This design was run with modified .lib files in place of the original ASAP7 PDK's. Gate delays, capacitances and power were changed (see the excerpt below), so these are not the results of the original ASAP7. The PDK's .lef, .gds and wire RC files are unchanged.

==> src/rtl/lemming_tracker_pkg.sv <==
// Shared definitions for the lemming tracker: state encoding, default
// playfield constants and the walker-input legality helper.
package lemming_tracker_pkg;

  // Tracker state; the encoding is shared with integration-level code.
  typedef enum logic [1:0] {
    ST_WALK = 2'b00,
    ST_FALL = 2'b01,
    ST_DEAD = 2'b10
  } lt_state_t;

  // Default playfield geometry and fall threshold.
  localparam int DEF_X_MAX      = 200;
  localparam int DEF_X_INIT     = 100;
  localparam int DEF_FALL_LIMIT = 20;

  // Walker outputs are legal only when exactly one of the three is high.
  function automatic logic is_one_hot3(input logic a, input logic b, input logic c);
    logic r;
    r = (a & ~b & ~c) | (~a & b & ~c) | (~a & ~b & c);
    return r;
  endfunction

endpackage : lemming_tracker_pkg

==> src/rtl/lemming_tracker.sv <==
// Lemming tracker: follows the walker FSM's one-hot state outputs, keeps the
// horizontal position inside [0, X_MAX], times falls, decides survival or
// splat, and reports wall contact back to the walker combinationally.
module lemming_tracker
  import lemming_tracker_pkg::*;
#(
  parameter int POS_W      = 8,
  parameter int X_MAX      = DEF_X_MAX,
  parameter int X_INIT     = DEF_X_INIT,
  parameter int FALL_W     = 5,
  parameter int FALL_LIMIT = DEF_FALL_LIMIT
) (
  input  logic              clk,
  input  logic              areset,
  input  logic              walk_left,
  input  logic              walk_right,
  input  logic              aaah,
  output logic [POS_W-1:0]  pos_x,
  output logic [FALL_W-1:0] fall_cnt,
  output logic              hit_left_wall,
  output logic              hit_right_wall,
  output logic              splat,
  output logic [7:0]        safe_falls,
  output logic              err
);

  localparam logic [POS_W-1:0]  L_POS_ZERO   = {POS_W{1'b0}};
  localparam logic [POS_W-1:0]  L_POS_ONE    = {{(POS_W-1){1'b0}}, 1'b1};
  localparam logic [POS_W-1:0]  L_X_MAX      = POS_W'(X_MAX);
  localparam logic [POS_W-1:0]  L_X_INIT     = POS_W'(X_INIT);
  localparam logic [FALL_W-1:0] L_FALL_ZERO  = {FALL_W{1'b0}};
  localparam logic [FALL_W-1:0] L_FALL_ONE   = {{(FALL_W-1){1'b0}}, 1'b1};
  localparam logic [FALL_W-1:0] L_FALL_MAX   = {FALL_W{1'b1}};
  localparam logic [FALL_W-1:0] L_FALL_LIMIT = FALL_W'(FALL_LIMIT);
  localparam logic [7:0]        L_SAFE_MAX   = 8'hFF;

  lt_state_t         r_state;
  logic [POS_W-1:0]  r_pos_x;
  logic [FALL_W-1:0] r_fall_cnt;
  logic              r_splat;
  logic [7:0]        r_safe_falls;
  logic              r_err;

  lt_state_t         w_state_nxt;
  logic [POS_W-1:0]  w_pos_x_nxt;
  logic [FALL_W-1:0] w_fall_cnt_nxt;
  logic              w_splat_nxt;
  logic [7:0]        w_safe_falls_nxt;
  logic              w_err_nxt;
  logic              w_legal;

  assign w_legal = is_one_hot3(walk_left, walk_right, aaah);

  // State and tracked quantities; asynchronous reset returns to the spawn point.
  always_ff @(posedge clk or posedge areset) begin
    if (areset) begin
      r_state      <= ST_WALK;
      r_pos_x      <= L_X_INIT;
      r_fall_cnt   <= L_FALL_ZERO;
      r_splat      <= 1'b0;
      r_safe_falls <= 8'd0;
      r_err        <= 1'b0;
    end else begin
      r_state      <= w_state_nxt;
      r_pos_x      <= w_pos_x_nxt;
      r_fall_cnt   <= w_fall_cnt_nxt;
      r_splat      <= w_splat_nxt;
      r_safe_falls <= w_safe_falls_nxt;
      r_err        <= w_err_nxt;
    end
  end

  // Next-state logic; an illegal input combination is a pure hold cycle.
  always_comb begin
    w_state_nxt      = r_state;
    w_pos_x_nxt      = r_pos_x;
    w_fall_cnt_nxt   = r_fall_cnt;
    w_splat_nxt      = r_splat;
    w_safe_falls_nxt = r_safe_falls;
    w_err_nxt        = r_err | ~w_legal;
    if (!w_legal) begin
      w_state_nxt = r_state;
    end else begin
      case (r_state)
        ST_WALK: begin
          if (aaah) begin
            w_state_nxt    = ST_FALL;
            w_fall_cnt_nxt = L_FALL_ONE;
          end else if (walk_left) begin
            if (r_pos_x != L_POS_ZERO) begin
              w_pos_x_nxt = r_pos_x - L_POS_ONE;
            end else begin
              w_pos_x_nxt = r_pos_x;
            end
          end else begin
            if (r_pos_x < L_X_MAX) begin
              w_pos_x_nxt = r_pos_x + L_POS_ONE;
            end else begin
              w_pos_x_nxt = r_pos_x;
            end
          end
        end
        ST_FALL: begin
          if (aaah) begin
            if (r_fall_cnt != L_FALL_MAX) begin
              w_fall_cnt_nxt = r_fall_cnt + L_FALL_ONE;
            end else begin
              w_fall_cnt_nxt = r_fall_cnt;
            end
          end else if (r_fall_cnt > L_FALL_LIMIT) begin
            // Fatal landing: fall_cnt is kept as the record of the fall.
            w_state_nxt = ST_DEAD;
            w_splat_nxt = 1'b1;
          end else begin
            w_state_nxt    = ST_WALK;
            w_fall_cnt_nxt = L_FALL_ZERO;
            if (r_safe_falls != L_SAFE_MAX) begin
              w_safe_falls_nxt = r_safe_falls + 8'd1;
            end else begin
              w_safe_falls_nxt = r_safe_falls;
            end
          end
        end
        ST_DEAD: begin
          w_state_nxt = ST_DEAD;
        end
        default: begin
          // Unreachable encoding: park in DEAD so the fault is visible.
          w_state_nxt = ST_DEAD;
        end
      endcase
    end
  end

  // Wall contact is same-cycle so the walker turns on its next edge.
  always_comb begin
    hit_left_wall  = (r_state == ST_WALK) & walk_left  & (r_pos_x == L_POS_ZERO);
    hit_right_wall = (r_state == ST_WALK) & walk_right & (r_pos_x == L_X_MAX);
  end

  assign pos_x      = r_pos_x;
  assign fall_cnt   = r_fall_cnt;
  assign splat      = r_splat;
  assign safe_falls = r_safe_falls;
  assign err        = r_err;

endmodule : lemming_tracker

==> config.mk <==
export PLATFORM = asap7
export DESIGN_NAME = lemming_tracker
export DESIGN_NICKNAME = d
export VERILOG_FILES = /design/src/rtl/lemming_tracker_pkg.sv /design/src/rtl/lemming_tracker.sv
export SDC_FILE = /design/constraint.sdc
export NUM_CORES = 1
export LEC_CHECK = 0
export ABC_AREA = 1
export BUFFER_PORTS_ARGS = -buffer_cell BUFx2_ASAP7_75t_R
export CAP_MARGIN = 15
export CORE_MARGIN = 3
export CORE_UTILIZATION = 53
export CORNER = TC
export CTS_CLUSTER_SIZE = 12
export DETAILED_ROUTE_END_ITERATION = 7
export PLACE_DENSITY_LB_ADDON = 0.3
export RECOVER_POWER = 25
export SYNTH_ARGS = -nofsm -noshare
export SYNTH_HDL_FRONTEND = slang
export SYNTH_SLANG_ARGS = --single-unit
export TC_NLDM_LIB_FILES = /design/modified/asap7sc7p5t_AO_RVT_TT_nldm_211120.lib /design/modified/asap7sc7p5t_INVBUF_RVT_TT_nldm_220122.lib /design/modified/asap7sc7p5t_OA_RVT_TT_nldm_211120.lib /design/modified/asap7sc7p5t_SIMPLE_RVT_TT_nldm_211120.lib /design/modified/asap7sc7p5t_SEQ_RVT_TT_nldm_220123.lib
==> constraint.sdc <==
# times in ps, capacitances in fF
create_clock -name clk -period 180 [get_ports clk]
set_input_delay 27 -clock clk [delete_from_list [all_inputs] [get_ports clk]]
set_output_delay 27 -clock clk [all_outputs]
set_load 0.5 [all_outputs]
==> asap7_excerpts/config.mk <==
# Some lines of asap7/config.mk
# A value set with ?= is a default, which the design's own settings replace.
export DONT_USE_CELLS          = *x1p*_ASAP7* *xp*_ASAP7*
export DONT_USE_CELLS          += SDF* ICG*
export IO_PLACER_H             ?= M4
export IO_PLACER_V             ?= M5
export PLACE_DENSITY ?= 0.60
export MIN_ROUTING_LAYER       ?= M2
export MIN_CLK_ROUTING_LAYER   ?= M4
export MAX_ROUTING_LAYER       ?= M7
==> asap7_excerpts/tech.lef <==
# Some lines of asap7/lef/asap7_tech_1x_201209.lef
LAYER M2
  TYPE ROUTING ;
  DIRECTION HORIZONTAL ;
  WIDTH 0.018 ;
  PITCH 0.045 0.036 ;
END M2
LAYER M3
  TYPE ROUTING ;
  DIRECTION VERTICAL ;
  PITCH 0.036 ;
  WIDTH 0.018 ;
END M3
LAYER M4
  TYPE ROUTING ;
  DIRECTION HORIZONTAL ;
  PITCH 0.048 ;
  WIDTH 0.024 ;
END M4
LAYER M5
  TYPE ROUTING ;
  DIRECTION VERTICAL ;
  PITCH 0.048 ;
  WIDTH 0.024 ;
END M5
LAYER M6
  TYPE ROUTING ;
  DIRECTION HORIZONTAL ;
  PITCH 0.064 ;
  WIDTH 0.032 ;
END M6
LAYER M7
  TYPE ROUTING ;
  DIRECTION VERTICAL ;
  PITCH 0.064 ;
  WIDTH 0.032 ;
  TYPE ROUTING ;
  DIRECTION VERTICAL ;
END M7
# Some lines of asap7/lef/asap7sc7p5t_28_R_1x_220121a.lef
SITE asap7sc7p5t
  CLASS CORE ;
  SIZE 0.054 BY 0.270 ;
END asap7sc7p5t
==> asap7_excerpts/setRC.tcl <==
# Some lines of asap7/setRC.tcl
# Resistance in kohm and capacitance in fF, per um of wire. Final timing uses extracted values instead.
set_layer_rc -layer M2 -resistance 4.62311E-02 -capacitance 1.84542E-01
set_layer_rc -layer M3 -resistance 3.63251E-02 -capacitance 1.53955E-01
set_layer_rc -layer M4 -resistance 2.03083E-02 -capacitance 1.89434E-01
set_layer_rc -layer M5 -resistance 1.93005E-02 -capacitance 1.71593E-01
set_layer_rc -layer M6 -resistance 1.18619E-02 -capacitance 1.76146E-01
set_layer_rc -layer M7 -resistance 1.25311E-02 -capacitance 1.47030E-01
set_wire_rc -signal -resistance 3.23151E-02 -capacitance 1.73323E-01
set_wire_rc -clock -resistance 5.13971E-02 -capacitance 1.44549E-01
==> asap7_excerpts/modified/cells.lib <==
/* modified .lib (not the original values) */
/* An excerpt, not the whole library; the values are the modified ones that the flow read. It holds,
   for a selection of cell families, the type with the most total area after synthesis (run 1). It
   also covers part of the worst setup path after synthesis (run 1). Delay tables are given for some
   arcs of that path, cut to the rows and columns near its slews and loads. Of an arc's conditions,
   only those that set its delay on the path are kept. The other tables are samples, cut to their
   first index points. Units and nominal conditions, the same in each file, are given once. Other
   cells, attributes and tables are omitted. */
/* /design/modified/asap7sc7p5t_AO_RVT_TT_nldm_211120.lib (modified) */
library (asap7sc7p5t_AO_RVT_TT_nldm_211120) {
  delay_model : table_lookup;
  capacitive_load_unit (1,ff);
  leakage_power_unit : "1pW";
  time_unit : "1ps";
  voltage_unit : "1V";
  nom_voltage : 0.7;
  lu_table_template (delay_template_7x7_x1) {
    variable_1 : input_net_transition;
    variable_2 : total_output_net_capacitance;
  }
  cell (AOI21x1_ASAP7_75t_R) {
    area : 0.11664;
    leakage_power () {
      value : 337.711;
    }
    pin (Y) {
      direction : output;
      function : "(!A1 * !B) + (!A2 * !B)";
      timing () {
        related_pin : "A1";
        timing_sense : negative_unate;
        timing_type : combinational;
        cell_rise (delay_template_7x7_x1) {
          index_1 ("5, 10, 20");
          index_2 ("0.36, 0.72");
          values ( \
            "5.51007, 6.54053", \
            "6.35113, 7.37181", \
            "7.60604, 8.83475" \
          );
        }
      }
    }
    pin (A1) {
      direction : input;
      capacitance : 0.912266;
    }
    pin (A2) {
      direction : input;
      capacitance : 0.789897;
    }
    pin (B) {
      direction : input;
      capacitance : 0.930183;
    }
  }
}
/* /design/modified/asap7sc7p5t_INVBUF_RVT_TT_nldm_220122.lib (modified) */
library (asap7sc7p5t_INVBUF_RVT_TT_nldm_211120) {
  lu_table_template (delay_template_7x7_x1) {
    variable_1 : input_net_transition;
    variable_2 : total_output_net_capacitance;
  }
  cell (BUFx12f_ASAP7_75t_R) {
    area : 0.26244;
    leakage_power () {
      value : 1612.53;
    }
    pin (Y) {
      direction : output;
      function : "A";
    }
    pin (A) {
      direction : input;
      capacitance : 2.08516;
    }
  }
  cell (BUFx2_ASAP7_75t_R) {
    area : 0.0729;
    pin (Y) {
      direction : output;
      function : "A";
      timing () {
        related_pin : "A";
        timing_sense : positive_unate;
        timing_type : combinational;
        cell_rise (delay_template_7x7_x1) {
          index_1 ("10, 20");
          index_2 ("1.44, 2.88, 5.76, 11.52");
          values ( \
            "14.7718, 17.3342, 22.1371, 31.113", \
            "17.322, 19.9017, 24.5974, 33.5711" \
          );
        }
      }
    }
    pin (A) {
      direction : input;
      capacitance : 0.475508;
    }
  }
  cell (INVx1_ASAP7_75t_R) {
    area : 0.04374;
    leakage_power () {
      value : 71.6223;
    }
    pin (Y) {
      direction : output;
      function : "!A";
      timing () {
        related_pin : "A";
        timing_sense : negative_unate;
        timing_type : combinational;
        cell_fall (delay_template_7x7_x1) {
          index_1 ("5, 10, 20");
          index_2 ("2.88, 5.76");
          values ( \
            "9.67779, 16.5935", \
            "10.9792, 17.8704", \
            "13.6173, 20.4958" \
          );
        }
      }
    }
    pin (A) {
      direction : input;
      capacitance : 0.495942;
    }
  }
}
/* /design/modified/asap7sc7p5t_OA_RVT_TT_nldm_211120.lib (modified) */
library (asap7sc7p5t_OA_RVT_TT_nldm_211120) {
  lu_table_template (delay_template_7x7_x1) {
    variable_1 : input_net_transition;
    variable_2 : total_output_net_capacitance;
  }
  cell (OA21x2_ASAP7_75t_R) {
    area : 0.10206;
    pin (Y) {
      direction : output;
      function : "(A1 * B) + (A2 * B)";
      timing () {
        related_pin : "B";
        timing_sense : positive_unate;
        timing_type : combinational;
        when : "(A1 * !A2)";
        cell_rise (delay_template_7x7_x1) {
          index_1 ("5, 10");
          index_2 ("1.44, 2.88, 5.76");
          values ( \
            "13.5115, 15.7917, 19.7468", \
            "14.225, 16.5042, 20.4678" \
          );
        }
      }
    }
    pin (A1) {
      direction : input;
      capacitance : 0.604606;
    }
    pin (A2) {
      direction : input;
      capacitance : 0.637531;
    }
    pin (B) {
      direction : input;
      capacitance : 0.624193;
    }
  }
  cell (OAI21x1_ASAP7_75t_R) {
    area : 0.11664;
    leakage_power () {
      value : 291.377;
    }
    pin (Y) {
      direction : output;
      function : "(!A1 * !A2) + (!B)";
    }
    pin (A1) {
      direction : input;
      capacitance : 1.21252;
    }
    pin (A2) {
      direction : input;
      capacitance : 1.03822;
    }
    pin (B) {
      direction : input;
      capacitance : 1.36325;
    }
  }
}
/* /design/modified/asap7sc7p5t_SIMPLE_RVT_TT_nldm_211120.lib (modified) */
library (asap7sc7p5t_SIMPLE_RVT_TT_nldm_211120) {
  lu_table_template (delay_template_7x7_x1) {
    variable_1 : input_net_transition;
    variable_2 : total_output_net_capacitance;
  }
  power_lut_template (power_template_7x7_x1) {
    variable_1 : input_transition_time;
    variable_2 : total_output_net_capacitance;
  }
  cell (AND4x1_ASAP7_75t_R) {
    area : 0.10206;
    leakage_power () {
      value : 188.862;
    }
    pin (Y) {
      direction : output;
      function : "(A * B * C * D)";
      timing () {
        related_pin : "A";
        timing_sense : positive_unate;
        timing_type : combinational;
        cell_rise (delay_template_7x7_x1) {
          index_1 ("5, 10, 20");
          index_2 ("0.72, 1.44, 2.88");
          values ( \
            "23.2463, 26.8873, 33.0488", \
            "24.2426, 27.9148, 34.0309", \
            "26.5492, 30.1864, 36.3269" \
          );
        }
      }
    }
    pin (A) {
      direction : input;
      capacitance : 0.541104;
    }
    pin (B) {
      direction : input;
      capacitance : 0.502794;
    }
    pin (C) {
      direction : input;
      capacitance : 0.499867;
    }
    pin (D) {
      direction : input;
      capacitance : 0.516679;
    }
  }
  cell (FAx1_ASAP7_75t_R) {
    area : 0.20412;
    leakage_power () {
      value : 367.087;
    }
    pin (CON) {
      direction : output;
      function : "(!A * !B) + (!A * !CI) + (!B * !CI)";
      timing () {
        related_pin : "B";
        timing_sense : negative_unate;
        timing_type : combinational;
        when : "(!A * CI)";
        cell_rise (delay_template_7x7_x1) {
          index_1 ("5, 10, 20, 40");
          index_2 ("1.44, 2.88, 5.76");
          values ( \
            "24.9374, 35.5966, 56.6687", \
            "26.1925, 36.928, 58.0568", \
            "29.1947, 39.9365, 61.172", \
            "35.1456, 45.8888, 67.1743" \
          );
        }
      }
    }
    pin (SN) {
      direction : output;
      function : "(A * B * !CI) + (A * !B * CI) + (!A * B * CI) + (!A * !B * !CI)";
    }
    pin (A) {
      direction : input;
      capacitance : 1.84523;
    }
    pin (B) {
      direction : input;
      capacitance : 2.01668;
    }
    pin (CI) {
      direction : input;
      capacitance : 1.5094;
    }
  }
  cell (NAND2x1_ASAP7_75t_R) {
    area : 0.08748;
    leakage_power () {
      value : 135.941;
    }
    pin (Y) {
      direction : output;
      function : "(!A) + (!B)";
      timing () {
        related_pin : "A";
        timing_sense : negative_unate;
        timing_type : combinational;
        cell_rise (delay_template_7x7_x1) {
          index_1 ("5, 10");
          index_2 ("0.72, 1.44");
          values ( \
            "6.53757, 8.40502", \
            "7.61827, 9.54702" \
          );
        }
      }
      internal_power () {
        related_pin : "B";
        rise_power (power_template_7x7_x1) {
          index_1 ("5, 10");
          index_2 ("0.72, 1.44");
          values ( \
            "0.149299, 0.155238", \
            "0.143426, 0.148079" \
          );
        }
      }
    }
    pin (A) {
      direction : input;
      capacitance : 0.891165;
    }
    pin (B) {
      direction : input;
      capacitance : 0.891298;
    }
  }
  cell (NOR2x1_ASAP7_75t_R) {
    area : 0.08748;
    leakage_power () {
      value : 197.771;
    }
    pin (Y) {
      direction : output;
      function : "(!A * !B)";
      timing () {
        related_pin : "A";
        timing_sense : negative_unate;
        timing_type : combinational;
        cell_rise (delay_template_7x7_x1) {
          index_1 ("5, 10, 20");
          index_2 ("0.72, 1.44, 2.88");
          values ( \
            "5.31779, 6.92535, 10.0923", \
            "6.17932, 7.79957, 10.9829", \
            "7.54718, 9.3501, 12.5506" \
          );
        }
      }
      internal_power () {
        related_pin : "B";
        rise_power (power_template_7x7_x1) {
          index_1 ("5, 10, 20");
          index_2 ("0.72, 1.44");
          values ( \
            "0.148253, 0.151158", \
            "0.143552, 0.148023", \
            "0.140325, 0.142708" \
          );
        }
      }
    }
    pin (A) {
      direction : input;
      capacitance : 0.911238;
    }
    pin (B) {
      direction : input;
      capacitance : 0.925634;
    }
  }
  cell (OR3x1_ASAP7_75t_R) {
    area : 0.08748;
    leakage_power () {
      value : 155.095;
    }
    pin (Y) {
      direction : output;
      function : "(A) + (B) + (C)";
      timing () {
        related_pin : "A";
        timing_sense : positive_unate;
        timing_type : combinational;
        cell_rise (delay_template_7x7_x1) {
          index_1 ("5, 10");
          index_2 ("0.72, 1.44, 2.88");
          values ( \
            "7.58368, 9.32805, 12.643", \
            "8.53883, 10.2799, 13.6001" \
          );
        }
      }
    }
    pin (A) {
      direction : input;
      capacitance : 0.703896;
    }
    pin (B) {
      direction : input;
      capacitance : 0.658144;
    }
    pin (C) {
      direction : input;
      capacitance : 0.658484;
    }
  }
  cell (TIEHIx1_ASAP7_75t_R) {
    area : 0.04374;
    leakage_power () {
      value : 1.45554;
    }
    pin (H) {
      direction : output;
      function : "1";
    }
  }
  cell (XNOR2x2_ASAP7_75t_R) {
    area : 0.16038;
    pin (Y) {
      direction : output;
      function : "(A * B) + (!A * !B)";
      timing () {
        related_pin : "A";
        timing_sense : negative_unate;
        timing_type : combinational;
        when : "!B";
        cell_fall (delay_template_7x7_x1) {
          index_1 ("40, 80, 160");
          index_2 ("1.44, 2.88, 5.76");
          values ( \
            "31.9682, 34.6474, 39.0397", \
            "36.7966, 39.4657, 43.8474", \
            "43.558, 46.2348, 50.5945" \
          );
        }
      }
    }
    pin (A) {
      direction : input;
      capacitance : 0.953202;
    }
    pin (B) {
      direction : input;
      capacitance : 0.921541;
    }
  }
  cell (XOR2x2_ASAP7_75t_R) {
    area : 0.16038;
    leakage_power () {
      value : 473.804;
    }
    pin (Y) {
      direction : output;
      function : "(A * !B) + (!A * B)";
    }
    pin (A) {
      direction : input;
      capacitance : 0.90242;
    }
    pin (B) {
      direction : input;
      capacitance : 0.95259;
    }
  }
}
/* /design/modified/asap7sc7p5t_SEQ_RVT_TT_nldm_220123.lib (modified) */
library (asap7sc7p5t_SEQ_RVT_TT_nldm_220123) {
  lu_table_template (delay_template_7x7) {
    variable_1 : input_net_transition;
    variable_2 : total_output_net_capacitance;
  }
  power_lut_template (passive_power_template_7x1) {
    variable_1 : input_transition_time;
  }
  cell (DFFASRHQNx1_ASAP7_75t_R) {
    area : 0.37908;
    leakage_power () {
      value : 770.442;
    }
    pin (QN) {
      direction : output;
      function : "IQN";
      timing () {
        related_pin : "CLK";
        timing_sense : non_unate;
        timing_type : rising_edge;
        cell_rise (delay_template_7x7) {
          index_1 ("5, 10, 20");
          index_2 ("0.72, 1.44");
          values ( \
            "38.9774, 42.9192", \
            "40.2881, 44.2287", \
            "42.8382, 46.7919" \
          );
        }
      }
    }
    pin (CLK) {
      direction : input;
      capacitance : 0.518447;
      internal_power () {
        when : "(!D * !RESETN * !SETN * !QN)";
        rise_power (passive_power_template_7x1) {
          index_1 ("5, 10");
          values ( \
            "0.267014, 0.264108" \
          );
        }
      }
    }
    pin (D) {
      direction : input;
      capacitance : 0.62908;
    }
    pin (RESETN) {
      direction : input;
      capacitance : 0.828565;
    }
    pin (SETN) {
      direction : input;
      capacitance : 1.20898;
    }
    ff (IQN,IQNN) {
      clear : "!SETN";
      clocked_on : "CLK";
      next_state : "!D";
      preset : "!RESETN";
    }
  }
}
# results with the modified .lib
Word-level counts from Yosys, hierarchy flattened
Index checks and enable logic that the tools add are counted.
W data, S select, Z words.
{"block": "totals", "memories": 0, "reg_bits": 25, "ram_bits": 0, "rom_bits": 0, "wordCells": 61, "inputBits": 5, "latch_bits": 0}
{"block": "classes", "shifts": 0, "n_bitwise": 18, "n_reduce_logical": 10, "n_eq_ne": 9, "addsub": 4, "magnitude_cmp": 2, "n_mux": 12, "div_mod_pow": 0, "multipliers": 0}
{"op": "$mux W8", "count": 3}
{"op": "$mux W5", "count": 4}
{"op": "$add A8 B1 Y8 const B", "count": 2}
{"op": "$reduce_and A5 Y1", "count": 3}
{"op": "$and A1 B1 Y1", "count": 10}
{"op": "$pmux W5 S2", "count": 1}
{"op": "$eq A8 B8 Y1 const B", "count": 1}
{"op": "$logic_not A8 Y1", "count": 1}
{"op": "$lt A8 B8 Y1 const B", "count": 1}
{"op": "$ne A8 B8 Y1 const B", "count": 1}
{"op": "$reduce_bool A8 Y1", "count": 1}
{"op": "$sub A8 B1 Y8 const B", "count": 1}
{"op": "$mux W2", "count": 3}
{"op": "$ne A3 B3 Y1 const B", "count": 2}
{"op": "$add A5 B1 Y5 const B", "count": 1}
{"op": "$gt A5 B5 Y1 const B", "count": 1}
{"op": "$ne A5 B5 Y1 const B", "count": 1}
{"op": "$not A1 Y1", "count": 5}
{"op": "$ne A2 B2 Y1 const B", "count": 2}
{"op": "$pmux W2 S2", "count": 1}
{"op": "$reduce_and A4 Y1", "count": 1}
{"op": "$reduce_bool A2 Y1", "count": 2}
{"op": "$or A1 B1 Y1", "count": 3}
{"op": "$reduce_and A3 Y1", "count": 1}
{"op": "3 further kinds", "count": 3}

Depth between registers and ports, before layout
Gate-level depths: netlist (run 1).
{"block": "depth", "depth_word": 7, "ltp_mapped": 11}

Worst setup path before layout (run 1)
OpenSTA, ideal clock, no wires.
{"block": "synth_timing", "path_kind": "reg2reg", "startpoint": "reg r_pos_x[0] (netlist: pos_x[0])", "endpoint": "reg r_pos_x[2] (netlist: pos_x[2])", "path_slack_ps": 1.1, "synth_period_minus_slack_ps": 178.9, "t_required_ps": 166.1, "path_buffers": 1, "arrival_time_ps": 165.0, "setup_time_ps": 13.9, "stages_incl_launch_ff": 7, "cell_sequence": "DFFASRHQNx1 BUFx2 INVx1 FAx1 XNOR2x2 NAND2x1 OA21x2"}
{"block": "synth_via", "elab_chain_len": 3, "word_cells_on_any_way": 10, "classes_between": "add/sub (2); order compare (1); eq/ne (1); mux (3); reduce/logical (3)"}
{"item": "start, declared", "line": "lemming_tracker.sv:38", "source": "logic [POS_W-1:0] r_pos_x;"}
{"item": "start signal, assigned", "line": "lemming_tracker.sv:65", "source": "r_pos_x <= w_pos_x_nxt;"}
{"item": "$lt A8 B8 Y1, or another cell as far along", "line": "lemming_tracker.sv:96", "source": "if (r_pos_x < L_X_MAX) begin"}
{"item": "$reduce_bool A2 Y1 (no source line), or another cell as far along"}
{"item": "$reduce_and A5 Y1 (no source line) / $mux W8 (equally long branches)"}
Parallel ways exist; a longest one is shown, timed or not. The select of a mux whose other input is x is not followed.
A chain may end at the register's enable or synchronous reset.

Worst setup path after layout (run 1)
{"block": "layout_timing", "startpoint": "reg r_pos_x[2] (netlist: pos_x[2])", "endpoint": "out hit_right_wall"}
{"block": "layout_via", "elab_chain_len": 2}
{"item": "$eq A8 B8 Y1", "line": "lemming_tracker.sv:138", "source": "hit_right_wall = (r_state == ST_WALK) & walk_right & (r_pos_x == L_X_MAX);"}
{"item": "$and A1 B1 Y1", "line": "lemming_tracker.sv:138"}
{"item": "end, declared", "line": "lemming_tracker.sv:21", "source": "output logic hit_right_wall,"}
Every way passes these cells.

Cells and area after synthesis (run 1), for the excerpt's cell types
{"lib_cell": "DFFASRHQNx1", "count": 25, "area_um2": 9.477}
{"lib_cell": "NOR2x1", "count": 42, "area_um2": 3.674}
{"lib_cell": "NAND2x1", "count": 37, "area_um2": 3.237}
{"lib_cell": "XOR2x2", "count": 10, "area_um2": 1.604}
{"lib_cell": "INVx1", "count": 36, "area_um2": 1.575}
{"lib_cell": "OAI21x1", "count": 12, "area_um2": 1.400}
{"lib_cell": "AOI21x1", "count": 10, "area_um2": 1.166}
{"lib_cell": "BUFx12f", "count": 3, "area_um2": 0.787}
{"lib_cell": "OA21x2", "count": 4, "area_um2": 0.408}
{"lib_cell": "XNOR2x2", "count": 2, "area_um2": 0.321}
{"lib_cell": "OR3x1", "count": 3, "area_um2": 0.262}
{"lib_cell": "AND4x1", "count": 2, "area_um2": 0.204}
{"lib_cell": "FAx1", "count": 1, "area_um2": 0.204}
{"lib_cell": "BUFx2", "count": 2, "area_um2": 0.146}
{"lib_cell": "TIEHIx1", "count": 1, "area_um2": 0.044}
{"lib_cell": "other types (16)", "count": 50, "area_um2": 6.371}
{"lib_cell": "total", "count": 240, "area_um2": 30.880}

Slew, load and delay along the worst setup path after synthesis (run 1)
OpenSTA, ideal clock, no wires.
{"block": "synth_path_start", "path_kind": "reg2reg", "launch_clock_arrival_ps": 0.0}
{"lib_cell": "DFFASRHQNx1", "pins": "CLK->QN", "edge_in_out": "rise->rise", "in_slew_ps": 0.0, "fanout": 1, "output_load_fF": 0.48, "cell_delay_ps": 36.3}
{"lib_cell": "BUFx2", "pins": "A->Y", "edge_in_out": "rise->rise", "in_slew_ps": 12.7, "fanout": 5, "output_load_fF": 4.51, "cell_delay_ps": 20.7}
{"lib_cell": "INVx1", "pins": "A->Y", "edge_in_out": "rise->fall", "in_slew_ps": 18.4, "fanout": 3, "output_load_fF": 3.46, "cell_delay_ps": 14.6}
{"lib_cell": "FAx1", "pins": "B->CON", "edge_in_out": "fall->rise", "in_slew_ps": 19.5, "fanout": 3, "output_load_fF": 2.90, "cell_delay_ps": 39.9}
{"lib_cell": "XNOR2x2", "pins": "A->Y", "edge_in_out": "rise->fall", "in_slew_ps": 65.0, "fanout": 1, "output_load_fF": 0.86, "cell_delay_ps": 33.9}
{"lib_cell": "NAND2x1", "pins": "A->Y", "edge_in_out": "fall->rise", "in_slew_ps": 7.8, "fanout": 1, "output_load_fF": 0.62, "cell_delay_ps": 6.9}
{"lib_cell": "OA21x2", "pins": "B->Y", "edge_in_out": "rise->rise", "in_slew_ps": 7.9, "fanout": 1, "output_load_fF": 0.63, "cell_delay_ps": 12.6}
{"block": "synth_capture", "arrival_time_ps": 165.0, "t_required_ps": 166.1, "path_slack_ps": 1.1}

# results with the modified .lib
==> results of run 1 <==
## through the flow
stage / std cells / worst slack [ps]
2_1_floorplan: 264 / 1.11
3_3_place_gp: 353 / 10.7
3_5_place_dp: 353 / 8.85
4_1_cts: 366 / -22.0
5_1_grt: 372 / -27.2
6_report: 372 / -20.2
## power groups by stage
stage,registers [mW],clock network (mW),logic (mW)
after floorplan,0.125,0,0.0633
after global routing,0.121,0.0754,0.0853
after global placement,0.125,0,0.0736
after CTS,0.120,0.0704,0.0792
after detailed placement,0.125,0,0.0738
final,0.120,0.0701,0.0803
## final cells by class
class | count | share of cell area [%]
clock inverters | 1 | 0.195
multi-input cells | 161 | 48.0
flip-flops and latches | 25 | 25.3
repair buffers | 58 | 12.9
tie cells | 25 | 2.92
well taps | 54 | 4.20
clock buffers | 3 | 0.584
inverters | 45 | 5.91
## timing repair
| item | in CTS | in global routing |
|---|---|---|
| gates resized for setup | 5 | 4 |
| endpoints found under the setup margin | 2 | 7 |
| pin swaps | 2 | 2 |
| hold endpoints to repair | 2 | 0 |
| gates cloned | 0 | 0 |
| setup buffers | 8 | 7 |
| hold buffers | 1 | 0 |
## routing by layer
metal	vias up	GRT usage [%]	part of all wire, %
M1	838	-	-
M2	1112	6.95	36
M3	71	8.04	53
M4	21	1.13	6.7
M5	0	1.14	4.2
M6	0	0	0
M7	-	0	0
## worst register-to-register path: stages, from the launching register on
cell	delay [ps]
DFFASRHQNx1	49
BUFx3	17
BUFx3	15
NOR2x2	6
INVx2	6
OR3x1	17
NAND2x1	9
NOR2x2	11
BUFx3	17
NAND2x1	6
OA21x2	13
## cell families after synthesis
kind of cell / synth area share, %
AO/OA/AOI/OAI: 11.8
other: 0.142
XOR/XNOR: 10.2
AND/OR/NAND/NOR: 35.3
flip-flops: 30.7
buffers and inverters: 11.3
adder cells (fa/ha/maj): 0.661
## cell usage in the layout, fill, tap and decap left out, drive strengths merged
master and count:
AND2 3, AND3 1, AND4 2, AO21 6
AO22 1, AOI21 10, BUF 61, DFFASRHQN 25
FA 1, INV 46, NAND2 39, NAND3 6
NOR2 47, NOR3 7, OA21 4, OAI21 12
OR3 3, TIEHI 25, XNOR2 4, XOR2 15
## registers in the layout, indices dropped and copies added, names as in the netlist
| signal | cells |
|---|---|
| pos_x | 8 |
| safe_falls | 8 |
| fall_cnt | 5 |
| r_state | 2 |
| err | 1 |
| splat | 1 |
## how the worst min path moves through the flow
stage          slack [ps]  depth (start not counted)     endpoint
2_1_floorplan          38                          1        splat
3_3_place_gp           39                          1        splat
3_5_place_dp           39                          1        splat
4_1_cts                 8                          4  fall_cnt[0]
5_1_grt                 8                          4  fall_cnt[0]
6_report                8                          4  fall_cnt[0]
==> reports/qor.yml, run 1 <==
yosysWarningCount: 1
syn_area_per_cell_um2: 0.129
fin_worst_skew_ps: 3.81
relSlewSlack_pct: 75.3
wirelength_um: 553
slowest_delay_ps: 63
swShare_pct: 40.0
viasPerCell: 5.49
slew_viol_final: 0
die_h_um: 13.6
syn_to_final_growth_pct: 21.3
r2r-start: "pos_x[6]"
rr_worst_depth: 10
worstSetupStartpoint: "pos_x[2]"
critPathCapture: "hit_right_wall"
internal_power_mw: 0.162
antenna_cells: 0
synthTopCellsByCount: "42 x NOR2x1, 37 x NAND2x1, 36 x INVx1"
finalSetupTns_ps: -37.3
nets: 325
final_area_um2: 37.5
yosysTopAreaCell: "DFFASRHQNx1"
worstHoldStart: "aaah"
yosys.cell_types.count: 31
clk_pin_slew_ps: 37
m4_length_um: 37
dp_hpwl_um: 468
timing.fmax_ghz: 4.99
ys_seq_area_share_pct: 30.7
cp.depth: 3
seqPwrFrac_pct: 44.5
required_ps: 153
p_leak_nw: 65.3
cts.root.buffer_cell: "BUFx2"
grt_max_degree: 17
hold_slack_ps: 8.09
ios: 30
synth_seq_cells: 25
status: "finished with violations"
wl_m3_um: 293
cp_cell_sequence: "AND4x1 > AND4x1 > BUFx3"
overflow: 0
critPathSlowestCell: "DFFASRHQNx1"
syn_area_um2: 30.9
max-cap-violations: 0
via_count: 2042
cts_sinks: 25
die_w_um: 13.6
multi_input_area_um2: 18.0
row_count: 27
hold_violations: 0
cts_tree: "done"
ir_worst_vdd_v: 0.00305
crit_path_end_kind: "primary output"
layout_min_cycle_time_ps: 200
fin_crit_sh_pct: 111
final-setup-viol-count: 2
worstReg2RegEnd: "pos_x[1]"
seq_area_um2: 9.48
violations: "setup timing"
async_reset_ff_share_pct: 100
critical_path.top_delay_family: "flip-flops"
pwr-share-clk_pct: 25.9
core_area_um2: 55.1
insertion_delay_ps: 39
synth_cells: 240
grt_setup_unrepaired: "true"
hp-class: "in -> reg"
powerDensity_nw_per_um2: 7230
drive_gt1_share_pct: 32.1
synth_top_cell_area_share_pct: 30.7
critPathKind: "reg -> out"
ant_nets: 0
finalPower_mw: 0.271
synth_flop_cell: "DFFASRHQNx1"
worstPathArrival_ps: 173
globalplace.congestion: 0.533
htree_levels: 1
first_pass_iters: 3
initial_core_util_pct: 56.0
n_fill_cell: 307
power_switching_mw: 0.108
wl_per_cell_um: 1.49
cts_buffer_depth: 2
crit_fanout: 4
rrSetupSlack_ps: 0.9
tightest_slew_ps: 79.1
grt_pass1_vias: 1859
pwr-share-comb_pct: 29.7
start_kind: "flip-flop"
port_buffers: 29
dieArea_um2: 186
setup_slack_ps: -20.2
final_core_util_pct: 68.0
wl_m2_um: 199
path_common_cell: "AND4x1"
synth.most_common_cell: "NOR2x1"
track_usage_pct: 3.60
path_buf_inv: 1
ys_top_cells_by_area: "DFFASRHQNx1 31%, NOR2x1 12%, NAND2x1 10%"
grt_pass1_wl_um: 876
cts_buffers: 3
post-route-drc-count: 0
placed_area_um2: 35.6
first_iter_violations: 24
Power figures use the tool's default switching activity.
==> inputs of run 2 (changes only) <==
--- a/config.mk
+++ b/config.mk
@@ -13,6 +13,7 @@
 export CORNER = TC
 export CTS_CLUSTER_SIZE = 12
 export DETAILED_ROUTE_END_ITERATION = 7
+export HOLD_SLACK_MARGIN = 10.0
 export PLACE_DENSITY_LB_ADDON = 0.3
 export RECOVER_POWER = 25
 export SYNTH_ARGS = -nofsm -noshare
# results with the modified .lib
==> run 2 against run 1 <==
The run still ends with setup timing unresolved. Count of clock-buffer cells in the layout stayed put. Global-route usage is essentially flat. Core utilization is 0.26 points higher. Final area grew 0.39%. Clock power barely moved. Cell count up 0.54%. Largest cell class unchanged. Highest routed layer unchanged.
==> reports/qor.yml, run 2 (synthesis gave the netlist of run 1 again) <==
status: "finished with violations"
violations: "setup timing"
die_w_um: 13.6  # unchanged
hp-class: "in -> async"
hold_violations: 0  # unchanged
p_leak_nw: 65.6  # +0.41%
grt_use_m2_pct: 6.97  # +0.019 points
grt_pass1_wl_um: 880  # +0.46%
wirelength_um: 554  # +0.18%
n_fill_cell: 303  # -1.3%
fin_worst_skew_ps: 3.95  # +0.133 ps
m3_usage_pct: 8.07  # +0.033 points
final_common_cell: "NOR2x1"
start_kind: "flip-flop"
crit_fanout: 4  # unchanged
cts.root.buffer_cell: "BUFx2"
grt-busiest-layer: "M3"
post-route-drc-count: 0  # unchanged
dp_cells: 353  # unchanged
initial_core_util_pct: 56.0  # unchanged
wl_per_cell_um: 1.48  # -0.35%
cts_sinks: 25  # unchanged
final_cell_mix: "40 x NOR2x1, 37 x NAND2x1, 34 x BUFx2, 33 x INVx1, 26 x BUFx3"
viasPerCell: 5.52  # +0.59%
crit_path_end_kind: "primary output"
cts_buffer_depth: 2  # unchanged
htree_levels: 1  # unchanged
ir_worst_vdd_v: 0.00305  # about the same
ios: 30  # unchanged
cts_tree: "done"
nets: 327  # +0.62%
drive_gt1_share_pct: 32.5  # +0.42 points
placed_area_um2: 35.6  # unchanged
port_buffers: 29  # unchanged
critPathKind: "reg -> out"
final_cells: 374  # +0.54%
slew_viol_final: 0  # unchanged
max-cap-violations: 0  # unchanged
first_iter_violations: 28  # +17%
antenna_cells: 0  # unchanged
hold_slack_ps: 10.9  # +2.83 ps
final-setup-viol-count: 2  # unchanged
tightest_slew_ps: 79.1  # +0.0448 ps
via_count: 2065  # +1.1%
overflow: 0  # unchanged
track_usage_pct: 3.61  # +0.011 points
ant_nets: 0  # unchanged
powerDensity_nw_per_um2: 7210  # -0.22%
worstPathArrival_ps: 173  # about the same
dp_hpwl_um: 468  # unchanged
clk_pin_slew_ps: 37  # about the same
insertion_delay_ps: 39  # about the same
first_pass_iters: 4  # +1
globalplace.congestion: 0.533  # unchanged
die_h_um: 13.6  # unchanged
grt_use_m4_pct: 1.13  # unchanged
final_area_um2: 37.6  # +0.39%
required_ps: 153  # about the same
grt_max_degree: 17  # unchanged
syn_to_final_growth_pct: 21.8
timing.fmax_ghz: 4.99  # about the same
cts_buffers: 3  # unchanged
layout_min_cycle_time_ps: 200  # +0.0315 ps
row_count: 27  # unchanged
grt_pass1_vias: 1865  # +0.32%
relSlewSlack_pct: 75.3  # about the same
dieArea_um2: 186  # unchanged
fin_crit_sh_pct: 111  # about the same
setup_slack_ps: -20.3  # -0.0315 ps
core_area_um2: 55.1  # unchanged
grt_setup_unrepaired: "true"
finalPower_mw: 0.271  # +0.17%
-- run 2: cell types whose count changed in the layout (fill, tap and decap cells not counted) --
cell / delta
BUFx2: +2
-- run 2: path summary, 6_finish.rpt --
check / to / slack [ps] / depth (start not counted) / start
setup / recovery: hit_right_wall / -20 / 3 / pos_x[2]
hold / removal: pos_x[4] / 11 / 3 / areset
setup reg to reg: pos_x[1] / 1 / 10 / pos_x[6]
hold reg to reg: splat / 37 / 1 / splat
max in group asynchronous: err / 97 / 4 / areset
min in group clk: fall_cnt[0] / 21 / 5 / aaah
-- run 2: report_power, final --
| group | leakage [nW] | total, mW | internal, mW | switching [mW] |
|---|---|---|---|---|
| Sequential | 11.4 | 0.120 | 0.118 | 0.00281 |
| Clock | 0.511 | 0.0699 | 0.0153 | 0.0546 |
| Combinational | 53.6 | 0.0810 | 0.0300 | 0.0509 |
-- run 2: cell type report --
type / count / area, um^2 / area share (%)
clock inverters: 1 / 0.0729 / 0.194
well taps: 54 / 1.57 / 4.19
multi-input cells: 161 / 18.0 / 47.8
tie cells: 25 / 1.09 / 2.91
clock buffers: 3 / 0.219 / 0.581
inverters: 45 / 2.22 / 5.89
repair buffers: 60 / 4.97 / 13.2
flip-flops and latches: 25 / 9.48 / 25.2
-- run 2: metal layers --
layer | wire (um) | part of all wire [%]
M7 | 0 | 0
M6 | 0 | 0
M4 | 36 | 6.5
M2 | 199 | 36
M3 | 296 | 53
M5 | 21 | 3.8
-- run 2: per-stage QoR --
| stage | setup TNS (ps) | utilization, % | setup slack [ps] |
|---|---|---|---|
| floorplan | 0 | - | 1.11 |
| global placement | 0 | 64.7 | 10.7 |
| finish | -37.3 | 68.3 | -20.3 |
| global route | -62.7 | 68.3 | -27.2 |
| CTS | -40.6 | 67.0 | -22.0 |
| detailed placement | 0 | 64.7 | 8.85 |
-- run 2: critical path, cell delays in order, from the launching register on --
cell and delay [ps]:
DFFASRHQNx1 63, AND4x1 32, AND4x1 25, BUFx3 13
-- run 2: what timing repair did --
item | CTS | global route
gates cloned | 0 | 0
hold buffers | 2 | 1
hold endpoints to repair | 10 | 1
pin swaps | 2 | 2
setup buffers | 8 | 7
gates resized for setup | 5 | 4
setup endpoints to repair | 2 | 7
==> inputs of run 3 (changes only) <==
==> constraint.sdc (replaced) <==
# times in ps, capacitances in fF
create_clock -name clk -period 180 [get_ports clk]
set_input_delay 18 -clock clk [delete_from_list [all_inputs] [get_ports clk]]
set_output_delay 18 -clock clk [all_outputs]
set_load 0.5 [all_outputs]
# results with the modified .lib
==> run 3 against run 2 <==
Largest power group unchanged. Setup slack improved by 8.8 ps. Flip-flop and latch count stayed put. The flow still finishes with violations (setup timing). Maximum frequency grew 4.6%.
==> reports/qor.yml, run 3 (synthesis gave the netlist of run 1 again) <==
status: "finished with violations"
violations: "setup timing"
core_area_um2: 55.1  # unchanged
fin_crit_sh_pct: 106  # -4.9 points
start_kind: "flip-flop"
via_count: 2021  # -2.1%
final_cells: 382  # +2.1%
die_w_um: 13.6  # unchanged
pwr-share-comb_pct: 30.5  # +0.7 points
nets: 335  # +2.4%
grt_setup_unrepaired: "true"
row_count: 27  # unchanged
fin_worst_skew_ps: 5.21  # +1.26 ps
first_pass_iters: 4  # unchanged
powerDensity_nw_per_um2: 7340  # +1.7%
port_buffers: 29  # unchanged
grt_pass1_wl_um: 903  # +2.6%
viasPerCell: 5.29  # -4.2%
grt_pass1_vias: 1987  # +6.5%
swShare_pct: 40.5  # +0.53 points
cts_tree: "done"
dp_hpwl_um: 455  # -2.8%
internal_power_mw: 0.167  # +2.5%
wl_m2_um: 191  # -4.0%
rrSetupSlack_ps: 6  # +5 ps
cts_buffer_depth: 2  # unchanged
syn_to_final_growth_pct: 23.8
hold_violations: 0  # unchanged
cts_sinks: 25  # unchanged
topRoutingLayerUsed: "M5"
final_cell_mix: "41 x NOR2x1, 37 x NAND2x1, 35 x BUFx2, 34 x BUFx3, 32 x INVx1"
setup_slack_ps: -11.5  # +8.79 ps
p_leak_nw: 67.3  # +2.6%
power_switching_mw: 0.114  # +4.8%
ir_worst_vdd_v: 0.00282  # -7.5%
worstPathArrival_ps: 173  # about the same
first_iter_violations: 25  # -11%
wirelength_um: 555  # +0.18%
insertion_delay_ps: 41  # +2 ps
post-route-drc-count: 0  # unchanged
ant_nets: 0  # unchanged
worstReg2RegEnd: "pos_x[6]"
track_usage_pct: 3.74  # +0.12 points
final-setup-viol-count: 2  # unchanged
final_common_cell: "NOR2x1"
globalplace.congestion: 0.527  # -1.2%
required_ps: 162  # +9 ps
wl_m3_um: 297  # +0.34%
rr_worst_depth: 12  # +2
relSlewSlack_pct: 77.4  # +2.1 points
m4_length_um: 46  # +28%
hp-class: "in -> async"
layout_min_cycle_time_ps: 191  # -8.79 ps
timing.fmax_ghz: 5.22  # +4.6%
cts_buffers: 3  # unchanged
finalSetupTns_ps: -22.0  # +15.3 ps
r2r-start: "pos_x[2]"
ios: 30  # unchanged
pwr-share-clk_pct: 26.9  # +1.1 points
crit_fanout: 4  # unchanged
tightest_slew_ps: 72.3  # -6.86 ps
seqPwrFrac_pct: 42.6  # -1.8 points
overflow: 0  # unchanged
crit_path_end_kind: "primary output"
drive_gt1_share_pct: 34.1  # +1.6 points
critPathKind: "reg -> out"
slew_viol_final: 0  # unchanged
worstSetupStartpoint: "pos_x[3]"
grt_max_degree: 18  # +1
antenna_cells: 0  # unchanged
dieArea_um2: 186  # unchanged
clk_pin_slew_ps: 41  # +4 ps
wl_per_cell_um: 1.45  # -1.9%
cts.root.buffer_cell: "BUFx2"
dp_cells: 353  # unchanged
die_h_um: 13.6  # unchanged
initial_core_util_pct: 56.0  # unchanged
max-cap-violations: 0  # unchanged
htree_levels: 1  # unchanged
critPathCapture: "hit_right_wall"
## run 3: metrics by stage
| step | utilization [%] | cell area [um^2] | hold WS [ps] | power, mW | setup WS, ps |
|---|---|---|---|---|---|
| 3_3_place_gp | 64.6 | 35.6 | 36.8 | 0.198 | 16.7 |
| 3_5_place_dp | 64.6 | 35.6 | 37.1 | 0.199 | 10.6 |
| 2_1_floorplan | - | 31.9 | 30.9 | 0.188 | 1.11 |
| 5_1_grt | 69.4 | 38.2 | 11.7 | 0.293 | -18.4 |
| 6_report | 69.4 | 38.2 | 11.5 | 0.281 | -11.5 |
| 4_1_cts | 68.3 | 37.6 | 10.6 | 0.279 | -14.4 |
## run 3: final cells by class
type / instances / area [um^2]
Clock buffer: 3 / 0.219
Tap cell: 54 / 1.57
Timing Repair Buffer: 68 / 5.60
Tie cell: 25 / 1.09
Sequential cell: 25 / 9.48
Inverter: 45 / 2.23
Fill cell: 324 / 16.9
Multi-Input combinational cell: 161 / 17.9
Clock inverter: 1 / 0.117
## run 3: how the worst min path moves through the flow
stage                 from     endpoint  slack (ps)  depth (start not counted)
floorplan             aaah  fall_cnt[0]          31                          3
global placement    areset     pos_x[1]          37                          2
detailed placement  areset     pos_x[0]          37                          2
CTS                   aaah  fall_cnt[0]          11                          5
global route        areset     pos_x[0]          12                          4
finish              areset     pos_x[0]          11                          4
## run 3: repair_timing
action	4_1_cts	5_1_grt
hold buffers	4	1
setup buffers	15	6
setup endpoints to repair	2	7
gates resized for setup	4	6
pin swaps	3	5
endpoints found under the hold margin	14	1
## run 3: critical path, stage by stage (launching register included)
cell and delay, ps:
DFFASRHQNx1 53, INVx2 13, AND4x1 27, AND4x1 25, BUFx3 13
## run 3: routing by layer
layer  vias to the layer above  global-route usage, %
M7                           -                      0
M6                           0                      0
M5                           0                   1.12
M4                          24                   1.21
M3                          79                   8.40
M2                        1060                   7.16
M1                         858                      -
## run 3: power by group through the flow
stage	registers (mW)	logic, mW	clock network, mW
2_1_floorplan	0.125	0.0633	0
3_3_place_gp	0.125	0.0734	0
3_5_place_dp	0.125	0.0738	0
4_1_cts	0.119	0.0832	0.0768
5_1_grt	0.120	0.0911	0.0818
6_report	0.120	0.0857	0.0754
